### src/rtl/td4_sequencer.sv
// td4_sequencer: TD4 fetch/execute controller with ROM handshake, run/step/halt,
// address breakpoint and ROM-timeout fault.
module td4_sequencer #(
    parameter int ROM_TIMEOUT = 15,
    parameter int COUNT_WIDTH = 8
) (
    input  logic                   clk,
    input  logic                   rst_n,
    input  logic                   run,
    input  logic                   step,
    input  logic                   halt,
    input  logic                   bp_en,
    input  logic [3:0]             bp_addr,
    output logic                   rom_req,
    output logic [3:0]             rom_addr,
    input  logic                   rom_ack,
    input  logic [7:0]             rom_data,
    output logic [3:0]             opcode,
    output logic [3:0]             imm,
    input  logic                   carry_in,
    output logic                   carry_flag,
    output logic                   exec_en,
    output logic [3:0]             pc,
    output logic                   halted,
    output logic                   fault,
    output logic [COUNT_WIDTH-1:0] instr_count
);
    typedef enum logic [1:0] {IDLE, FETCH, EXEC, FAULT} state_t;
    state_t state, state_nx;
    logic mode_run, mode_run_nx, halt_pend, halt_pend_nx, jump, stop;
    logic [7:0] tmo, tmo_nx;
    logic [3:0] pc_nx;
    assign rom_req  = state == FETCH;
    assign rom_addr = pc;
    assign exec_en  = state == EXEC;
    assign halted   = state == IDLE;
    assign fault    = state == FAULT;
    always_comb begin
        jump = opcode == 4'hf || (opcode == 4'he && !carry_flag);
        pc_nx = jump ? imm : pc + 4'd1;
        // run dropping while free-running behaves like a halt request
        stop = !mode_run || halt_pend || halt || !run || (bp_en && pc_nx == bp_addr);
        state_nx = state;
        mode_run_nx = mode_run;
        halt_pend_nx = halt_pend;
        tmo_nx = tmo;
        case (state)
            IDLE: begin
                halt_pend_nx = 1'b0;
                if (run || step) begin
                    state_nx = FETCH;
                    mode_run_nx = run;
                end
            end
            FETCH: begin
                halt_pend_nx = halt_pend || halt;
                tmo_nx = rom_ack ? 8'd0 : tmo + 8'd1;
                state_nx = rom_ack ? EXEC : (tmo == 8'(ROM_TIMEOUT - 1)) ? FAULT : FETCH;
            end
            EXEC: begin
                state_nx = stop ? IDLE : FETCH;
                halt_pend_nx = 1'b0;
            end
            default: ;
        endcase
    end
    always_ff @(posedge clk) begin
        if (!rst_n) begin
            state       <= IDLE;
            mode_run    <= 1'b0;
            halt_pend   <= 1'b0;
            tmo         <= 8'd0;
            pc          <= 4'd0;
            carry_flag  <= 1'b0;
            opcode      <= 4'd0;
            imm         <= 4'd0;
            instr_count <= '0;
        end else begin
            state     <= state_nx;
            mode_run  <= mode_run_nx;
            halt_pend <= halt_pend_nx;
            tmo       <= tmo_nx;
            if (state == FETCH && rom_ack) begin
                opcode <= rom_data[7:4];
                imm    <= rom_data[3:0];
            end
            if (state == EXEC) begin
                carry_flag  <= carry_in;
                pc          <= pc_nx;
                instr_count <= instr_count + COUNT_WIDTH'(1);
            end
        end
    end
endmodule

### config.mk
export PLATFORM = ihp-sg13g2
export DESIGN_NAME = td4_sequencer
export DESIGN_NICKNAME = d
export VERILOG_FILES = /design/src/rtl/td4_sequencer.sv
export SDC_FILE = /design/constraint.sdc
export NUM_CORES = 1
export LEC_CHECK = 0
export ABC_AREA = 1
export ABC_CLOCK_PERIOD_IN_PS = 1500
export BUFFER_PORTS_ARGS = -buffer_cell sg13g2_buf_2
export CORE_MARGIN = 22
export CORE_UTILIZATION = 25
export DETAILED_ROUTE_END_ITERATION = 10
export SYNTH_ARGS = -nofsm -noshare
export SYNTH_HDL_FRONTEND = slang
export SYNTH_SLANG_ARGS = --single-unit
### constraint.sdc
create_clock -name clk -period 1.5 [get_ports clk]
set_input_delay 0.075 -clock clk [delete_from_list [all_inputs] [get_ports clk]]
set_output_delay 0.075 -clock clk [all_outputs]
set_load 0.005 [all_outputs]
### ihp-sg13g2_excerpts/config.mk
# Excerpt of ihp-sg13g2/config.mk
# A value set with ?= is a default, which the design's own settings replace.
export DONT_USE_CELLS += \
sg13g2_lgcp_1 \
sg13g2_sighold \
sg13g2_slgcp_1 \
sg13g2_dfrbp_2
export MIN_ROUTING_LAYER    ?= Metal2
export MAX_ROUTING_LAYER    ?= Metal5
### ihp-sg13g2_excerpts/tech.lef
# Excerpt of ihp-sg13g2/lef/sg13g2_tech.lef
LAYER Metal2
  TYPE ROUTING ;
  DIRECTION VERTICAL ;
  PITCH 0.48 ;
  WIDTH 0.20 ;
END Metal2
LAYER Metal3
  TYPE ROUTING ;
  DIRECTION HORIZONTAL ;
  PITCH 0.42 ;
  WIDTH 0.20 ;
END Metal3
LAYER Metal4
  TYPE ROUTING ;
  DIRECTION VERTICAL ;
  PITCH 0.48 ;
  WIDTH 0.20 ;
END Metal4
LAYER Metal5
  TYPE ROUTING ;
  DIRECTION HORIZONTAL ;
  PITCH 0.42 ;
  WIDTH 0.20 ;
END Metal5
# Excerpt of ihp-sg13g2/lef/sg13g2_stdcell.lef
SITE CoreSite
  CLASS CORE ;
  SIZE 0.48 BY 3.78 ;
END CoreSite
### ihp-sg13g2_excerpts/setRC.tcl
# Excerpt of ihp-sg13g2/setRC.tcl
# kohm/um and pF/um, for estimates until the routed wires are extracted.
set_layer_rc -layer Metal2 -resistance 2.53519E-03 -capacitance 1.69121E-04
set_layer_rc -layer Metal3 -resistance 1.54329E-03 -capacitance 1.82832E-04
set_layer_rc -layer Metal4 -resistance 6.31424E-04 -capacitance 1.66454E-04
set_layer_rc -layer Metal5 -resistance 6.84051E-04 -capacitance 8.57431E-05
set_wire_rc -signal -resistance 2.07259E-03 -capacitance 1.73072E-04
set_wire_rc -clock -resistance 2.48603E-03 -capacitance 1.44812E-04
### ihp-sg13g2_excerpts/cells.lib
/* Excerpt of the cell library that the flow read, with its values unchanged. It holds, for a
   selection of cell families, the type with the most instances after synthesis of the first run. It
   also covers part of the worst setup path after synthesis of the first run. Some of that path's
   arcs have their delay table, with only the index points near the path's slews and loads. Of an
   arc's conditions, only those that set its delay on the path are kept. Other cells, attributes and
   tables are omitted. */
/* ihp-sg13g2/lib/sg13g2_stdcell_typ_1p20V_25C.lib */
library (sg13g2_stdcell_typ_1p20V_25C) {
  delay_model : table_lookup;
  capacitive_load_unit (1,pf);
  leakage_power_unit : "1pW";
  time_unit : "1ns";
  voltage_unit : "1V";
  nom_temperature : 25;
  nom_voltage : 1.2;
  operating_conditions (sg13g2_stdcell_typ_1p20V_25C) {
    process : 1;
    temperature : 25;
    voltage : 1.2;
  }
  lu_table_template (TIMING_DELAY_7x7ds1) {
    variable_1 : input_net_transition;
    variable_2 : total_output_net_capacitance;
  }
  cell (sg13g2_a21oi_1) {
    area : 9.072;
    cell_leakage_power : 114.477;
    pin (Y) {
      direction : "output";
      function : "!((A1*A2)+B1)";
      timing () {
        related_pin : "B1";
        timing_sense : negative_unate;
        timing_type : combinational;
        when : "(A1 * !A2)";
        cell_rise (TIMING_DELAY_7x7ds1) {
          index_1 ("0.0186, 0.0966");
          index_2 ("0.001, 0.0234, 0.039");
          values ( \
            "0.0442518, 0.177882, 0.26846", \
            "0.0714742, 0.213119, 0.303945" \
          );
        }
      }
    }
    pin (A1) {
      direction : "input";
      capacitance : 0.00301392;
      rise_capacitance : 0.00298592;
      fall_capacitance : 0.00304192;
    }
    pin (A2) {
      direction : "input";
      capacitance : 0.00304949;
      rise_capacitance : 0.00309582;
      fall_capacitance : 0.00300316;
    }
    pin (B1) {
      direction : "input";
      capacitance : 0.00287829;
      rise_capacitance : 0.0029488;
      fall_capacitance : 0.00280779;
    }
  }
  cell (sg13g2_dfrbpq_1) {
    area : 48.9888;
    cell_leakage_power : 510.516;
    pin (Q) {
      direction : "output";
      function : "IQ";
      timing () {
        related_pin : "CLK";
        timing_sense : non_unate;
        timing_type : rising_edge;
        cell_rise (TIMING_DELAY_7x7ds1) {
          index_1 ("0.0186, 0.0966");
          index_2 ("0.001, 0.0234, 0.039, 0.0648");
          values ( \
            "0.156312, 0.221556, 0.264872, 0.336742", \
            "0.193883, 0.259702, 0.303134, 0.374646" \
          );
        }
      }
    }
    pin (CLK) {
      direction : "input";
      capacitance : 0.00276968;
      rise_capacitance : 0.00296935;
      fall_capacitance : 0.00253673;
    }
    pin (D) {
      direction : "input";
      capacitance : 0.00141962;
      rise_capacitance : 0.00140953;
      fall_capacitance : 0.00142972;
    }
    pin (RESET_B) {
      direction : "input";
      capacitance : 0.00508666;
      rise_capacitance : 0.00509659;
      fall_capacitance : 0.00507838;
    }
    ff (IQ,IQN) {
      clear : "RESET_B'";
      clocked_on : "CLK";
      next_state : "D";
    }
  }
  cell (sg13g2_inv_1) {
    area : 5.4432;
    cell_leakage_power : 63.0032;
    pin (Y) {
      direction : "output";
      function : "!(A)";
    }
    pin (A) {
      direction : "input";
      capacitance : 0.00286745;
      rise_capacitance : 0.0029192;
      fall_capacitance : 0.00281571;
    }
  }
  cell (sg13g2_inv_2) {
    area : 7.2576;
    pin (Y) {
      direction : "output";
      function : "!(A)";
      timing () {
        related_pin : "A";
        timing_sense : negative_unate;
        timing_type : combinational;
        cell_fall (TIMING_DELAY_7x7ds1) {
          index_1 ("0.0966, 0.174, 0.3294");
          index_2 ("0.001, 0.0468");
          values ( \
            "0.0342181, 0.117249", \
            "0.0429622, 0.15119", \
            "0.0539328, 0.201876" \
          );
        }
      }
    }
    pin (A) {
      direction : "input";
      capacitance : 0.00567488;
      rise_capacitance : 0.0057764;
      fall_capacitance : 0.00557335;
    }
  }
  cell (sg13g2_nand2_1) {
    area : 7.2576;
    cell_leakage_power : 81.2456;
    pin (Y) {
      direction : "output";
      function : "!(A*B)";
      timing () {
        related_pin : "A";
        timing_sense : negative_unate;
        timing_type : combinational;
        cell_fall (TIMING_DELAY_7x7ds1) {
          index_1 ("0.0186, 0.0966");
          index_2 ("0.001, 0.0234");
          values ( \
            "0.0301493, 0.124142", \
            "0.0529312, 0.165599" \
          );
        }
      }
    }
    pin (A) {
      direction : "input";
      capacitance : 0.00288593;
      rise_capacitance : 0.00292764;
      fall_capacitance : 0.00284422;
    }
    pin (B) {
      direction : "input";
      capacitance : 0.00297812;
      rise_capacitance : 0.00309603;
      fall_capacitance : 0.0028602;
    }
  }
  cell (sg13g2_nand2_2) {
    area : 10.8864;
    pin (Y) {
      direction : "output";
      function : "!(A*B)";
      timing () {
        related_pin : "A";
        timing_sense : negative_unate;
        timing_type : combinational;
        cell_fall (TIMING_DELAY_7x7ds1) {
          index_1 ("0.0186, 0.0966, 0.174");
          index_2 ("0.001, 0.0468, 0.078");
          values ( \
            "0.027759, 0.128487, 0.194985", \
            "0.0486642, 0.169885, 0.237191", \
            "0.0604594, 0.205843, 0.277278" \
          );
        }
      }
    }
    pin (A) {
      direction : "input";
      capacitance : 0.00559162;
      rise_capacitance : 0.00568422;
      fall_capacitance : 0.00549903;
    }
    pin (B) {
      direction : "input";
      capacitance : 0.00571313;
      rise_capacitance : 0.00595231;
      fall_capacitance : 0.00547395;
    }
  }
  cell (sg13g2_nor2_2) {
    area : 10.8864;
    pin (Y) {
      direction : "output";
      function : "!(A+B)";
      timing () {
        related_pin : "B";
        timing_sense : negative_unate;
        timing_type : combinational;
        cell_rise (TIMING_DELAY_7x7ds1) {
          index_1 ("0.0186, 0.0966");
          index_2 ("0.001, 0.0234, 0.039");
          values ( \
            "0.0310609, 0.0993172, 0.144975", \
            "0.0515849, 0.133242, 0.179925" \
          );
        }
      }
    }
    pin (A) {
      direction : "input";
      capacitance : 0.00580332;
      rise_capacitance : 0.0057576;
      fall_capacitance : 0.00584904;
    }
    pin (B) {
      direction : "input";
      capacitance : 0.00560432;
      rise_capacitance : 0.00575112;
      fall_capacitance : 0.00545751;
    }
  }
  cell (sg13g2_o21ai_1) {
    area : 9.072;
    pin (Y) {
      direction : "output";
      function : "!((A1+A2)*B1)";
      timing () {
        related_pin : "A2";
        timing_sense : negative_unate;
        timing_type : combinational;
        cell_fall (TIMING_DELAY_7x7ds1) {
          index_1 ("0.0186, 0.0966, 0.174");
          index_2 ("0.001, 0.0234, 0.039");
          values ( \
            "0.0393224, 0.133673, 0.19786", \
            "0.0625656, 0.168741, 0.233757", \
            "0.0752713, 0.197652, 0.26575" \
          );
        }
      }
    }
    pin (A1) {
      direction : "input";
      capacitance : 0.00337155;
      rise_capacitance : 0.00346418;
      fall_capacitance : 0.00327892;
    }
    pin (A2) {
      direction : "input";
      capacitance : 0.0033406;
      rise_capacitance : 0.00352754;
      fall_capacitance : 0.00315366;
    }
    pin (B1) {
      direction : "input";
      capacitance : 0.00320963;
      rise_capacitance : 0.00329962;
      fall_capacitance : 0.00311964;
    }
  }
}
# The excerpt's cells in the synthesized netlist of the first run
[synth_cells_by_type] lib_cell="dfrbpq_1" n=33 total_area_um2=1616.6
[synth_cells_by_type] lib_cell="nand2_1" n=31 total_area_um2=225.0
[synth_cells_by_type] lib_cell="inv_1" n=29 total_area_um2=157.9
[synth_cells_by_type] lib_cell="a21oi_1" n=20 total_area_um2=181.4
[synth_cells_by_type] lib_cell="o21ai_1" n=16 total_area_um2=145.2
[synth_cells_by_type] lib_cell="nand2_2" n=9 total_area_um2=98.0
[synth_cells_by_type] lib_cell="inv_2" n=7 total_area_um2=50.8
[synth_cells_by_type] lib_cell="nor2_2" n=4 total_area_um2=43.5
[synth_cells_by_type] lib_cell="other types (15)" n=72 total_area_um2=638.7
[synth_cells_by_type] lib_cell="total" n=221 total_area_um2=3157.1

# Worst setup path after synthesis of the first run, arc by arc
# Ideal clock, no wire load.
[synth_path_start] kind="register to register" launch_clk_at_ns=0.0000
[synth_path_arcs] lib_cell="dfrbpq_1" pins="CLK->Q" edges="rise->rise" input_slew_ns=0.0000 fanout=6 load_cap_pF=0.0235 arc_delay_ns=0.2128
[synth_path_arcs] lib_cell="inv_2" pins="A->Y" edges="rise->fall" input_slew_ns=0.1037 fanout=2 load_cap_pF=0.0085 arc_delay_ns=0.0490
[synth_path_arcs] lib_cell="nor2_2" pins="B->Y" edges="fall->rise" input_slew_ns=0.0336 fanout=4 load_cap_pF=0.0123 arc_delay_ns=0.0706
[synth_path_arcs] lib_cell="nand2_1" pins="A->Y" edges="rise->fall" input_slew_ns=0.0712 fanout=1 load_cap_pF=0.0056 arc_delay_ns=0.0673
[synth_path_arcs] lib_cell="inv_2" pins="A->Y" edges="fall->rise" input_slew_ns=0.0528 fanout=3 load_cap_pF=0.0116 arc_delay_ns=0.0430
[synth_path_arcs] lib_cell="nand2_2" pins="A->Y" edges="rise->fall" input_slew_ns=0.0370 fanout=1 load_cap_pF=0.0056 arc_delay_ns=0.0432
[synth_path_arcs] lib_cell="inv_2" pins="A->Y" edges="fall->rise" input_slew_ns=0.0340 fanout=3 load_cap_pF=0.0116 arc_delay_ns=0.0377
[synth_path_arcs] lib_cell="nand2_2" pins="A->Y" edges="rise->fall" input_slew_ns=0.0337 fanout=1 load_cap_pF=0.0056 arc_delay_ns=0.0422
[synth_path_arcs] lib_cell="inv_2" pins="A->Y" edges="fall->rise" input_slew_ns=0.0340 fanout=3 load_cap_pF=0.0116 arc_delay_ns=0.0377
[synth_path_arcs] lib_cell="nand2_2" pins="A->Y" edges="rise->fall" input_slew_ns=0.0337 fanout=1 load_cap_pF=0.0056 arc_delay_ns=0.0422
[synth_path_arcs] lib_cell="inv_2" pins="A->Y" edges="fall->rise" input_slew_ns=0.0340 fanout=3 load_cap_pF=0.0116 arc_delay_ns=0.0377
[synth_path_arcs] lib_cell="nand2_2" pins="A->Y" edges="rise->fall" input_slew_ns=0.0337 fanout=1 load_cap_pF=0.0056 arc_delay_ns=0.0422
[synth_path_arcs] lib_cell="inv_2" pins="A->Y" edges="fall->rise" input_slew_ns=0.0340 fanout=3 load_cap_pF=0.0116 arc_delay_ns=0.0377
[synth_path_arcs] lib_cell="nand2_2" pins="A->Y" edges="rise->fall" input_slew_ns=0.0337 fanout=2 load_cap_pF=0.0083 arc_delay_ns=0.0486
[synth_path_arcs] lib_cell="nor2b_2" pins="A->Y" edges="fall->rise" input_slew_ns=0.0416 fanout=3 load_cap_pF=0.0096 arc_delay_ns=0.0633
[synth_path_arcs] lib_cell="o21ai_1" pins="A2->Y" edges="rise->fall" input_slew_ns=0.0612 fanout=1 load_cap_pF=0.0028 arc_delay_ns=0.0601
[synth_path_arcs] lib_cell="a21oi_1" pins="B1->Y" edges="fall->rise" input_slew_ns=0.0408 fanout=1 load_cap_pF=0.0014 arc_delay_ns=0.0545
[synth_path_end] arrival_time_ns=0.9898 required_ns=1.3769 setup_slack_ns=0.3870

==> flow_summary.ini, run 1 <==
[run_status]
status = finished, final reports clean

[sta]
grt_setup_unrepaired = false
fmax_mhz = 771
slew_headroom = 0.923
drv_fanout = 0
period_share = 0.865
setup_ws_ns = 0.202
hold_viol_final = 0
max_slew.worst_pin.slew_ns = 0.192
setup_viol_count_final = 0
slew_viol_final = 0
tns_ns = 0
min_period_ns = 1.30
fin_worst_skew_ns = 0.00601

[hold_path]
holdCritPathClass = in -> reg
hold_depth = 3
hp-start = rst_n
min_to = state[0]

[clocking]
clk_latency_ns = 0.23
cts_root_buffer = buf_4
tritoncts = done
clkSinkCount = 33
htreeDepth = 3
clock_path_buffers = 2
path_clk_slew_ns = 0.04
numCtsBuffers = 9

[run]
maxCapViolCount = 0

[yosys]
yosys.area.top_type_share = 0.512
syn_avg_cell_area_sq_um = 14.3
synth_area_sq_mm = 0.00316
yosys-top-cells-count = 33 x dfrbpq_1, 31 x nand2_1, 29 x inv_1
synth_warnings = 1
synth.distinct_cells = 23
synth_area_leaders = dfrbpq_1 51%, nand2_1 7.1%, a21oi_1 5.7%
synth-seq-cells = 33
synth_seq_area_share = 0.512
syn_inst = 221
yosysMostFrequentCell = dfrbpq_1
synthFlopType = dfrbpq_1
yosys.area.top_type = dfrbpq_1

[floorplan]
rows = 29
dieArea_sq_mm = 0.0245
initial_utilization = 0.258
die_h_um = 156
core_area_sq_mm = 0.0123
tapCellCount = 0
ioPinCount = 49
die_x_um = 156

[setup_path]
cp-start-kind = register
r2r_cells = 13
r2r_start = opcode[1]
required_ns = 1.61
r2r_slack_ns = 0.20
critPathMaxFanout = 8
critPathArrivalTime_ns = 1.41
path_class = reg -> reg
crit_path_end_kind = register
r2r-end = state[0]

[route]
wire_per_inst_um = 20.1
drt_iter0_markers = 60
vias = 1531
wl_metal3_um = 2760
firstDrtPassIters = 4
wl_metal2_um = 3590
totalWireLength_um = 6400
viasPerCell = 4.81
drcViolationCount = 0
antenna_left = 0
metal4WireLength_um = 41

[grt]
grt_overflow = 0
grt_use_total = 0.0375
antenna_found_initial = 0
grt_pass1_wl_um = 9730
grt_pass1_vias = 1575
grt_max_degree = 9

[placement]
io_buffers = 48
place_ws_ns = 0.209
placed_area_sq_mm = 0.00382
gp_congestion = 0.497
dp_hpwl_um = 5160
dp.cells = 301

[pwr]
powerDensity_mw_per_mm2 = 466
vdd_ir_drop_max_mv = 3.36
p_leak_nw = 522

[final_layout]
final_cell_count_no_fill = 318
drive_above_1_share = 0.252
nets = 333
ff_latch_area_sq_mm = 0.00162
diodes = 0
nFillCells = 859
final_area_sq_mm = 0.00401
syn_to_final_growth_pct = 27.0
multiInputGateArea_sq_mm = 0.00126
==> state kept, by name (all words and copies together), names as in the netlist <==
register	flops
carry_flag	1
halt_pend	1
imm	4
instr_count	8
mode_run	1
opcode	4
pc	4
state	2
tmo	8
==> placed cells by master, fill, tap and decap left out, types with 3 or more instances in the layout <==
cell,count
nand2_1,31
nand3_1,17
tiehi,33
nor2_1,18
dfrbpq_1,33
o21ai_1,16
nor2_2,4
a21oi_1,20
buf_4,9
buf_2,48
buf_1,8
nand2b_1,3
nor3_1,15
inv_1,36
nand2_2,9
inv_2,7
==> report_power, final <==
| group | internal, mW | switching (mW) |
|---|---|---|
| combinational | 0.0657 | 0.0860 |
| clock | 0.234 | 0.229 |
| sequential | 1.23 | 0.0199 |
| total | 1.53 | 0.335 |
==> worst max-delay path, stage by stage, from the launching register on <==
cell and delay [ns]:
dfrbpq_1 0.20, nand2_1 0.08, nor2b_2 0.15, nand2_2 0.14, nand2_1 0.08, nand2_1 0.08, nand2_1 0.04, nand2_1 0.05
nor2_1 0.07, nand3_1 0.11, nand2_1 0.06, nand2_1 0.05, nand2_1 0.04, a21oi_1 0.05
==> worst max path at each step <==
stage / startpoint / slack [ns] / end
finish: opcode[1] / 0.20 / state[0]
global route: opcode[1] / 0.1 / state[0]
CTS: opcode[1] / 0.20 / state[0]
detailed placement: opcode[1] / 0.21 / state[0]
global placement: opcode[1] / 0.20 / state[0]
floorplan: state[1] / 0.39 / instr_count[7]
==> metal layers <==
layer / part of all wire / global-route usage
Metal2: 0.56 / 0.0941
Metal3: 0.43 / 0.0601
Metal4: 0.0064 / 0
Metal5: 0 / 0
==> timing repair <==
action,in CTS,in global routing
hold buffers,1,0
gates resized for setup,0,0
setup buffers,0,0
endpoints found under the hold margin,1,0
==> final cells by class <==
| cell class | instances | area share |
|---|---|---|
| sequential | 33 | 0.403 |
| multi-input combinational | 143 | 0.316 |
| timing repair buffer | 57 | 0.127 |
| tie | 33 | 0.0598 |
| inverter | 36 | 0.0521 |
| clock buffer | 9 | 0.0326 |
| clock inverter | 7 | 0.00951 |
==> logic make-up after synthesis <==
group / synth area share
simple gates: 0.288
compound gates: 0.103
other cells: 0.00230
flops: 0.512
xor+xnor: 0.00920
buf+inv: 0.0851
==> metrics by stage <==
| step | util | hold WS (ns) | power (mW) |
|---|---|---|---|
| finish | 0.327 | 0.0367 | 1.87 |
| global route | 0.327 | 0.0208 | 1.96 |
| CTS | 0.327 | 0.0203 | 1.90 |
| detailed placement | 0.312 | 0.248 | 1.42 |
| global placement | 0.312 | 0.248 | 1.42 |
| floorplan | - | 0.174 | 1.35 |
(Power assumes the default switching activity.)
==> run 2, diff against run 1 <==
--- a/config.mk
+++ b/config.mk
@@ -5,7 +5,6 @@
 export SDC_FILE = /design/constraint.sdc
 export NUM_CORES = 1
 export LEC_CHECK = 0
-export ABC_AREA = 1
 export ABC_CLOCK_PERIOD_IN_PS = 1500
 export BUFFER_PORTS_ARGS = -buffer_cell sg13g2_buf_2
 export CORE_MARGIN = 22
==> run 2 against run 1 <==
Effect of this change: via count shrank 11%; combinational power shrank 13%; sequential share of layout area grew 0.84 points; routed wire length shrank 1.5%; sequential power is essentially flat; final area shrank 2.0%; largest power group unchanged; synthesized area shrank 2.2%; setup slack gained 0.034 ns; final cell count shrank 12%; flip-flop and latch count is the same; first-iteration DRC count shrank 28%.
==> flow_summary.ini, run 2 <==
[sta]
setup_ws_ns = 0.236
whs_ns = 0.0258
slew_headroom = 0.902
period_share = 0.843
grt_setup_unrepaired = false
fin_worst_skew_ns = 0.00426
slew_viol_final = 0
fmax_mhz = 791
drv_fanout = 0
setup_viol_count_final = 0
min_period_ns = 1.26
hold_viol_final = 0
max_slew.worst_pin.slew_ns = 0.245
tns_ns = 0

[run_status]
status = finished, final reports clean

[final_layout]
nets = 296
layout_commonest_cell = buf_2
diodes = 0
final_area_sq_mm = 0.00393
syn_to_final_growth_pct = 27.1
nFillCells = 848
reg_top3 = instr_count x8, tmo x8
utilization = 0.323
final_cell_mix = 49 x buf_2, 33 x dfrbpq_1, 33 x tiehi, 24 x nor2_1, 23 x nand2_1
drive_above_1_share = 0.221

[grt]
grt_pass1_wl_um = 9760
antenna_found_initial = 0
grt_use_total = 0.0375
grt_pass1_vias = 1494
grt_max_degree = 9
grt_overflow = 0

[placement]
placed_area_sq_mm = 0.00376
place_ws_ns = 0.257
io_buffers = 48
dp_hpwl_um = 5080
gp_congestion = 0.494

[clocking]
path_clk_slew_ns = 0.04
clk_latency_ns = 0.22
htreeDepth = 3
ctsResizeCount = 0
tritoncts = done
cts_root_buffer = buf_4
clock_path_buffers = 2
clkSinkCount = 33
cts_hold_buf = 0
postCtsSetupBuffers = 0
numCtsBuffers = 9

[yosys]
synthFlopType = dfrbpq_1
synth_warnings = 1
synth_area_leaders = dfrbpq_1 52%, xor2_1 6.1%, nor2_1 5.6%
syn_inst = 185
yosys.area.top_type = dfrbpq_1
synth_area_sq_mm = 0.00309
synth-seq-cells = 33
yosys-top-cells-count = 33 x dfrbpq_1, 24 x nor2_1, 23 x nand2_1
synth_seq_area_share = 0.524
yosys.area.top_type_share = 0.524
synth.distinct_cells = 27
yosysMostFrequentCell = dfrbpq_1
syn_avg_cell_area_sq_um = 16.7

[floorplan]
initial_utilization = 0.254
die_h_um = 155
core_area_sq_mm = 0.0122
dieArea_sq_mm = 0.0241
tapCellCount = 0
ioPinCount = 49
die_x_um = 155
rows = 29

[pwr]
p_seq_frac = 0.680
p_sw_frac = 0.172
powerDensity_mw_per_mm2 = 467
p_int_mw = 1.52
p_sw_uw = 315
p_leak_nw = 520
p_clk_frac = 0.248
comb_power_share = 0.072
vdd_ir_drop_max_mv = 5.96

[route]
firstDrtPassIters = 4
viasPerCell = 4.87
drcViolationCount = 0
totalWireLength_um = 6300
drt_iter0_markers = 43
antenna_left = 0
vias = 1368
wire_per_inst_um = 22.4

[setup_path]
cp_top_family = simple AND/OR/NAND/NOR gates
crit_path_end_kind = register
critPathMaxFanout = 8
crit_buf_inv = 0
crit_chain = nor2b_2 -> and3_2 -> and4_1 -> nand3_1 -> xor2_1 -> nor2_1
required_ns = 1.60
cp-start-kind = register
critPathMaxStageDelay_ns = 0.26
critPathArrivalTime_ns = 1.37
cpMaxStageDelayCell = dfrbpq_1
path_class = reg -> reg

[hold_path]
holdCritPathClass = in -> reg

[run]
maxCapViolCount = 0
## run 2: cell types whose count changed after synthesis, moves of 9 or more
cell and change:
nor3_1 -10, xnor2_1 +9, xor2_1 +12, inv_1 -23
o21ai_1 -10
## run 2: final timing paths
kind             start        endpoint  slack [ns]  cells past startpoint
max           state[1]  instr_count[7]        0.24                      6
min           carry_in      carry_flag        0.03                      3
max reg2reg   state[1]  instr_count[7]        0.24                      6
min reg2reg  halt_pend       halt_pend        0.29                      2
## run 2: cell type report
class	instances	area, sq um	share of cell area
clock buffers	9	131	0.0333
clock inverters	7	38.1	0.00970
inverters	6	32.7	0.00832
multi-input cells	135	1360	0.346
flip-flops and latches	33	1620	0.412
tie cells	33	240	0.0610
repair buffers	58	510	0.130
## run 2: cells by family after synthesis
family | share of synthesized area
compound gates | 0.0875
buf+inv | 0.0341
mux | 0.0235
other cells | 0.00235
xor+xnor | 0.108
flops | 0.524
simple gates | 0.221
## run 2: metal layers
metal	up-vias	part of all wire	wire length [um]	track usage
Metal1	797	-	-	-
Metal2	561	0.59	3700	0.0975
Metal3	10	0.40	2540	0.0575
Metal4	0	0.0092	58	0
Metal5	-	0	0	0
## run 2: worst register-to-register path, stage by stage (launching register included)
cell      delay (ns)
dfrbpq_1        0.26
nor2b_2         0.22
and3_2          0.20
and4_1          0.20
nand3_1         0.11
xor2_1          0.11
nor2_1          0.05
## run 2: power by group through the flow
| stage | clock network, mW | logic, mW | registers, mW |
|---|---|---|---|
| global placement | 0 | 0.133 | 1.26 |
| detailed placement | 0 | 0.134 | 1.26 |
| global route | 0.507 | 0.152 | 1.25 |
| finish | 0.455 | 0.133 | 1.25 |
| floorplan | 0 | 0.0746 | 1.26 |
| CTS | 0.469 | 0.135 | 1.25 |
## run 2: stage by stage
| step | power [mW] | cells |
|---|---|---|
| after CTS | 1.85 | 281 |
| final | 1.83 | 281 |
| after global routing | 1.91 | 281 |
| after global placement | 1.39 | 265 |
| after floorplan | 1.33 | 217 |
| after detailed placement | 1.39 | 265 |
==> run 3, diff against run 2 <==
--- a/config.mk
+++ b/config.mk
@@ -5,7 +5,7 @@
 export SDC_FILE = /design/constraint.sdc
 export NUM_CORES = 1
 export LEC_CHECK = 0
-export ABC_CLOCK_PERIOD_IN_PS = 1500
+export ABC_CLOCK_PERIOD_IN_PS = 1170
 export BUFFER_PORTS_ARGS = -buffer_cell sg13g2_buf_2
 export CORE_MARGIN = 22
 export CORE_UTILIZATION = 25
==> constraint.sdc (replaced) <==
create_clock -name clk -period 1.17 [get_ports clk]
set_input_delay 0.0585 -clock clk [delete_from_list [all_inputs] [get_ports clk]]
set_output_delay 0.0585 -clock clk [all_outputs]
set_load 0.005 [all_outputs]
==> run 3 against run 2 <==
Effect of this change: register-to-register slack worse by 0.17 ns; core utilization is 1.3 points higher; critical path type unchanged; setup slack got worse by 0.17 ns; hold slack got worse by 0.018 ns; highest routed layer unchanged; flip-flop and latch count did not move.
==> flow_summary.ini, run 3 (synthesis gave the netlist of run 2 again) <==
[grt]
grt_use_total = 0.0392
grt_pass1_wl_um = 10200
grt_overflow = 0
grt_pass1_vias = 1519
grt_max_degree = 9
antenna_found_initial = 0

[clocking]
numCtsBuffers = 9
clk_latency_ns = 0.23
path_clk_slew_ns = 0.04
tritoncts = done
cts_root_buffer = buf_4
htreeDepth = 3
clkSinkCount = 33
postCtsSetupBuffers = 0
clock_path_buffers = 2

[hold_path]
hp-start = rom_data[1]
holdCritPathClass = in -> reg
hold_depth = 3
min_to = imm[1]

[pwr]
vdd_ir_drop_max_mv = 5.17
p_sw_uw = 417
p_int_mw = 1.97
p_sw_frac = 0.175
p_leak_nw = 514
comb_power_share = 0.083
powerDensity_mw_per_mm2 = 584
p_clk_frac = 0.248
p_seq_frac = 0.669

[route]
vias = 1454
wire_per_inst_um = 22.3
firstDrtPassIters = 4
antenna_left = 0
totalWireLength_um = 6520
drt_iter0_markers = 94
viasPerCell = 4.98
drcViolationCount = 0

[sta]
slew_viol_final = 0
max_slew.worst_pin.slew_ns = 0.173
whs_ns = 0.00749
tns_ns = 0
fmax_mhz = 907
min_period_ns = 1.10
setup_viol_count_final = 0
setup_ws_ns = 0.0674
fin_worst_skew_ns = 0.00555
period_share = 0.942
grt_setup_unrepaired = true
hold_viol_final = 0
slew_headroom = 0.931
drv_fanout = 0

[setup_path]
crit_path_end_kind = register
critPathMaxFanout = 8
r2r_slack_ns = 0.07
critPathMaxStageDelay_ns = 0.20
cp_top_family = compound AO/OA/AOI/OAI gates
r2r_cells = 8
path_class = reg -> reg
required_ns = 1.28
cp-start-kind = register
critPathArrivalTime_ns = 1.22
cpMaxStageDelayCell = dfrbpq_1
crit_chain = nand3_1 -> a21oi_2 -> buf_4 -> buf_1 -> nor3_1 -> a21o_1 -> a22oi_1 -> nor2_1
crit_buf_inv = 2
r2r_start = opcode[1]
r2r-end = pc[3]

[final_layout]
nFillCells = 836
reg_top3 = instr_count x8, tmo x8
ff_latch_area_sq_mm = 0.00162
nets = 307
multiInputGateArea_sq_mm = 0.00137
diodes = 0
syn_to_final_growth_pct = 32.2
final_cell_mix = 48 x buf_2, 33 x tiehi, 31 x dfrbpq_1, 24 x nor2_1, 23 x nand2_1
drive_above_1_share = 0.229
layout_commonest_cell = buf_2

[floorplan]
die_x_um = 155
die_h_um = 155
rows = 29
tapCellCount = 0
dieArea_sq_mm = 0.0241
ioPinCount = 49
initial_utilization = 0.254
core_area_sq_mm = 0.0122

[placement]
dp_hpwl_um = 5150
place_ws_ns = 0.0215
gp_congestion = 0.494
io_buffers = 48

[run]
maxCapViolCount = 0

[run_status]
status = finished, final reports clean
[run 3: cell count changes in the layout (fill, tap and decap cells not counted), sizes merged]
cell,previous run,this run
buf,67,73
dlygate4sd3,0,5
[run 3: power groups by stage]
stage / Sequential (mW) / Clock [mW] / Combinational [mW]
2_1_floorplan: 1.61 / 0 / 0.0956
6_report: 1.60 / 0.591 / 0.197
5_1_grt: 1.60 / 0.657 / 0.223
3_5_place_dp: 1.61 / 0 / 0.185
3_3_place_gp: 1.61 / 0 / 0.184
4_1_cts: 1.59 / 0.615 / 0.194
[run 3: how the worst max path moves through the flow]
| stage | start | to | slack (ns) | depth (start not counted) |
|---|---|---|---|---|
| after global placement | opcode[2] | pc[3] | 0.05 | 8 |
| final | opcode[1] | pc[3] | 0.07 | 8 |
| after detailed placement | opcode[2] | pc[3] | 0.02 | 8 |
| after CTS | opcode[2] | pc[3] | 0.006 | 8 |
| after global routing | opcode[1] | pc[3] | -0.01 | 8 |
| after floorplan | state[1] | instr_count[7] | 0.06 | 6 |
[run 3: cell type report]
cell class,count,area share
clock inverter,7,0.00933
inverter,6,0.00800
multi-input combinational,135,0.336
clock buffer,9,0.0320
sequential,33,0.397
timing repair buffer,69,0.159
tie,33,0.0587
[run 3: stage by stage]
| stage | power (mW) | instance area [sq um] | std cells | utilization |
|---|---|---|---|---|
| floorplan | 1.71 | 3320 | 217 | - |
| global placement | 1.80 | 3810 | 271 | 0.313 |
| detailed placement | 1.80 | 3810 | 271 | 0.313 |
| CTS | 2.40 | 4040 | 291 | 0.332 |
| global route | 2.48 | 4080 | 292 | 0.336 |
| finish | 2.38 | 4080 | 292 | 0.336 |
[run 3: worst min-delay path: cells and delay by family]
kind            cells  cell delay, ns
compound gates      1            0.05
buf+inv             1            0.06
simple gates        1            0.04
[run 3: per-layer routing]
layer	GRT usage	vias to the layer above	wire length [um]
Metal2	0.106	615	3730
Metal5	0	-	0
Metal3	0.0546	18	2610
Metal1	-	821	-
Metal4	0.00250	0	176
[run 3: timing repair]
action | CTS | global route
resized for setup | 0 | 6
endpoints found under the hold margin | 4 | 1
setup endpoints to repair | 0 | 6
hold buffers | 4 | 1
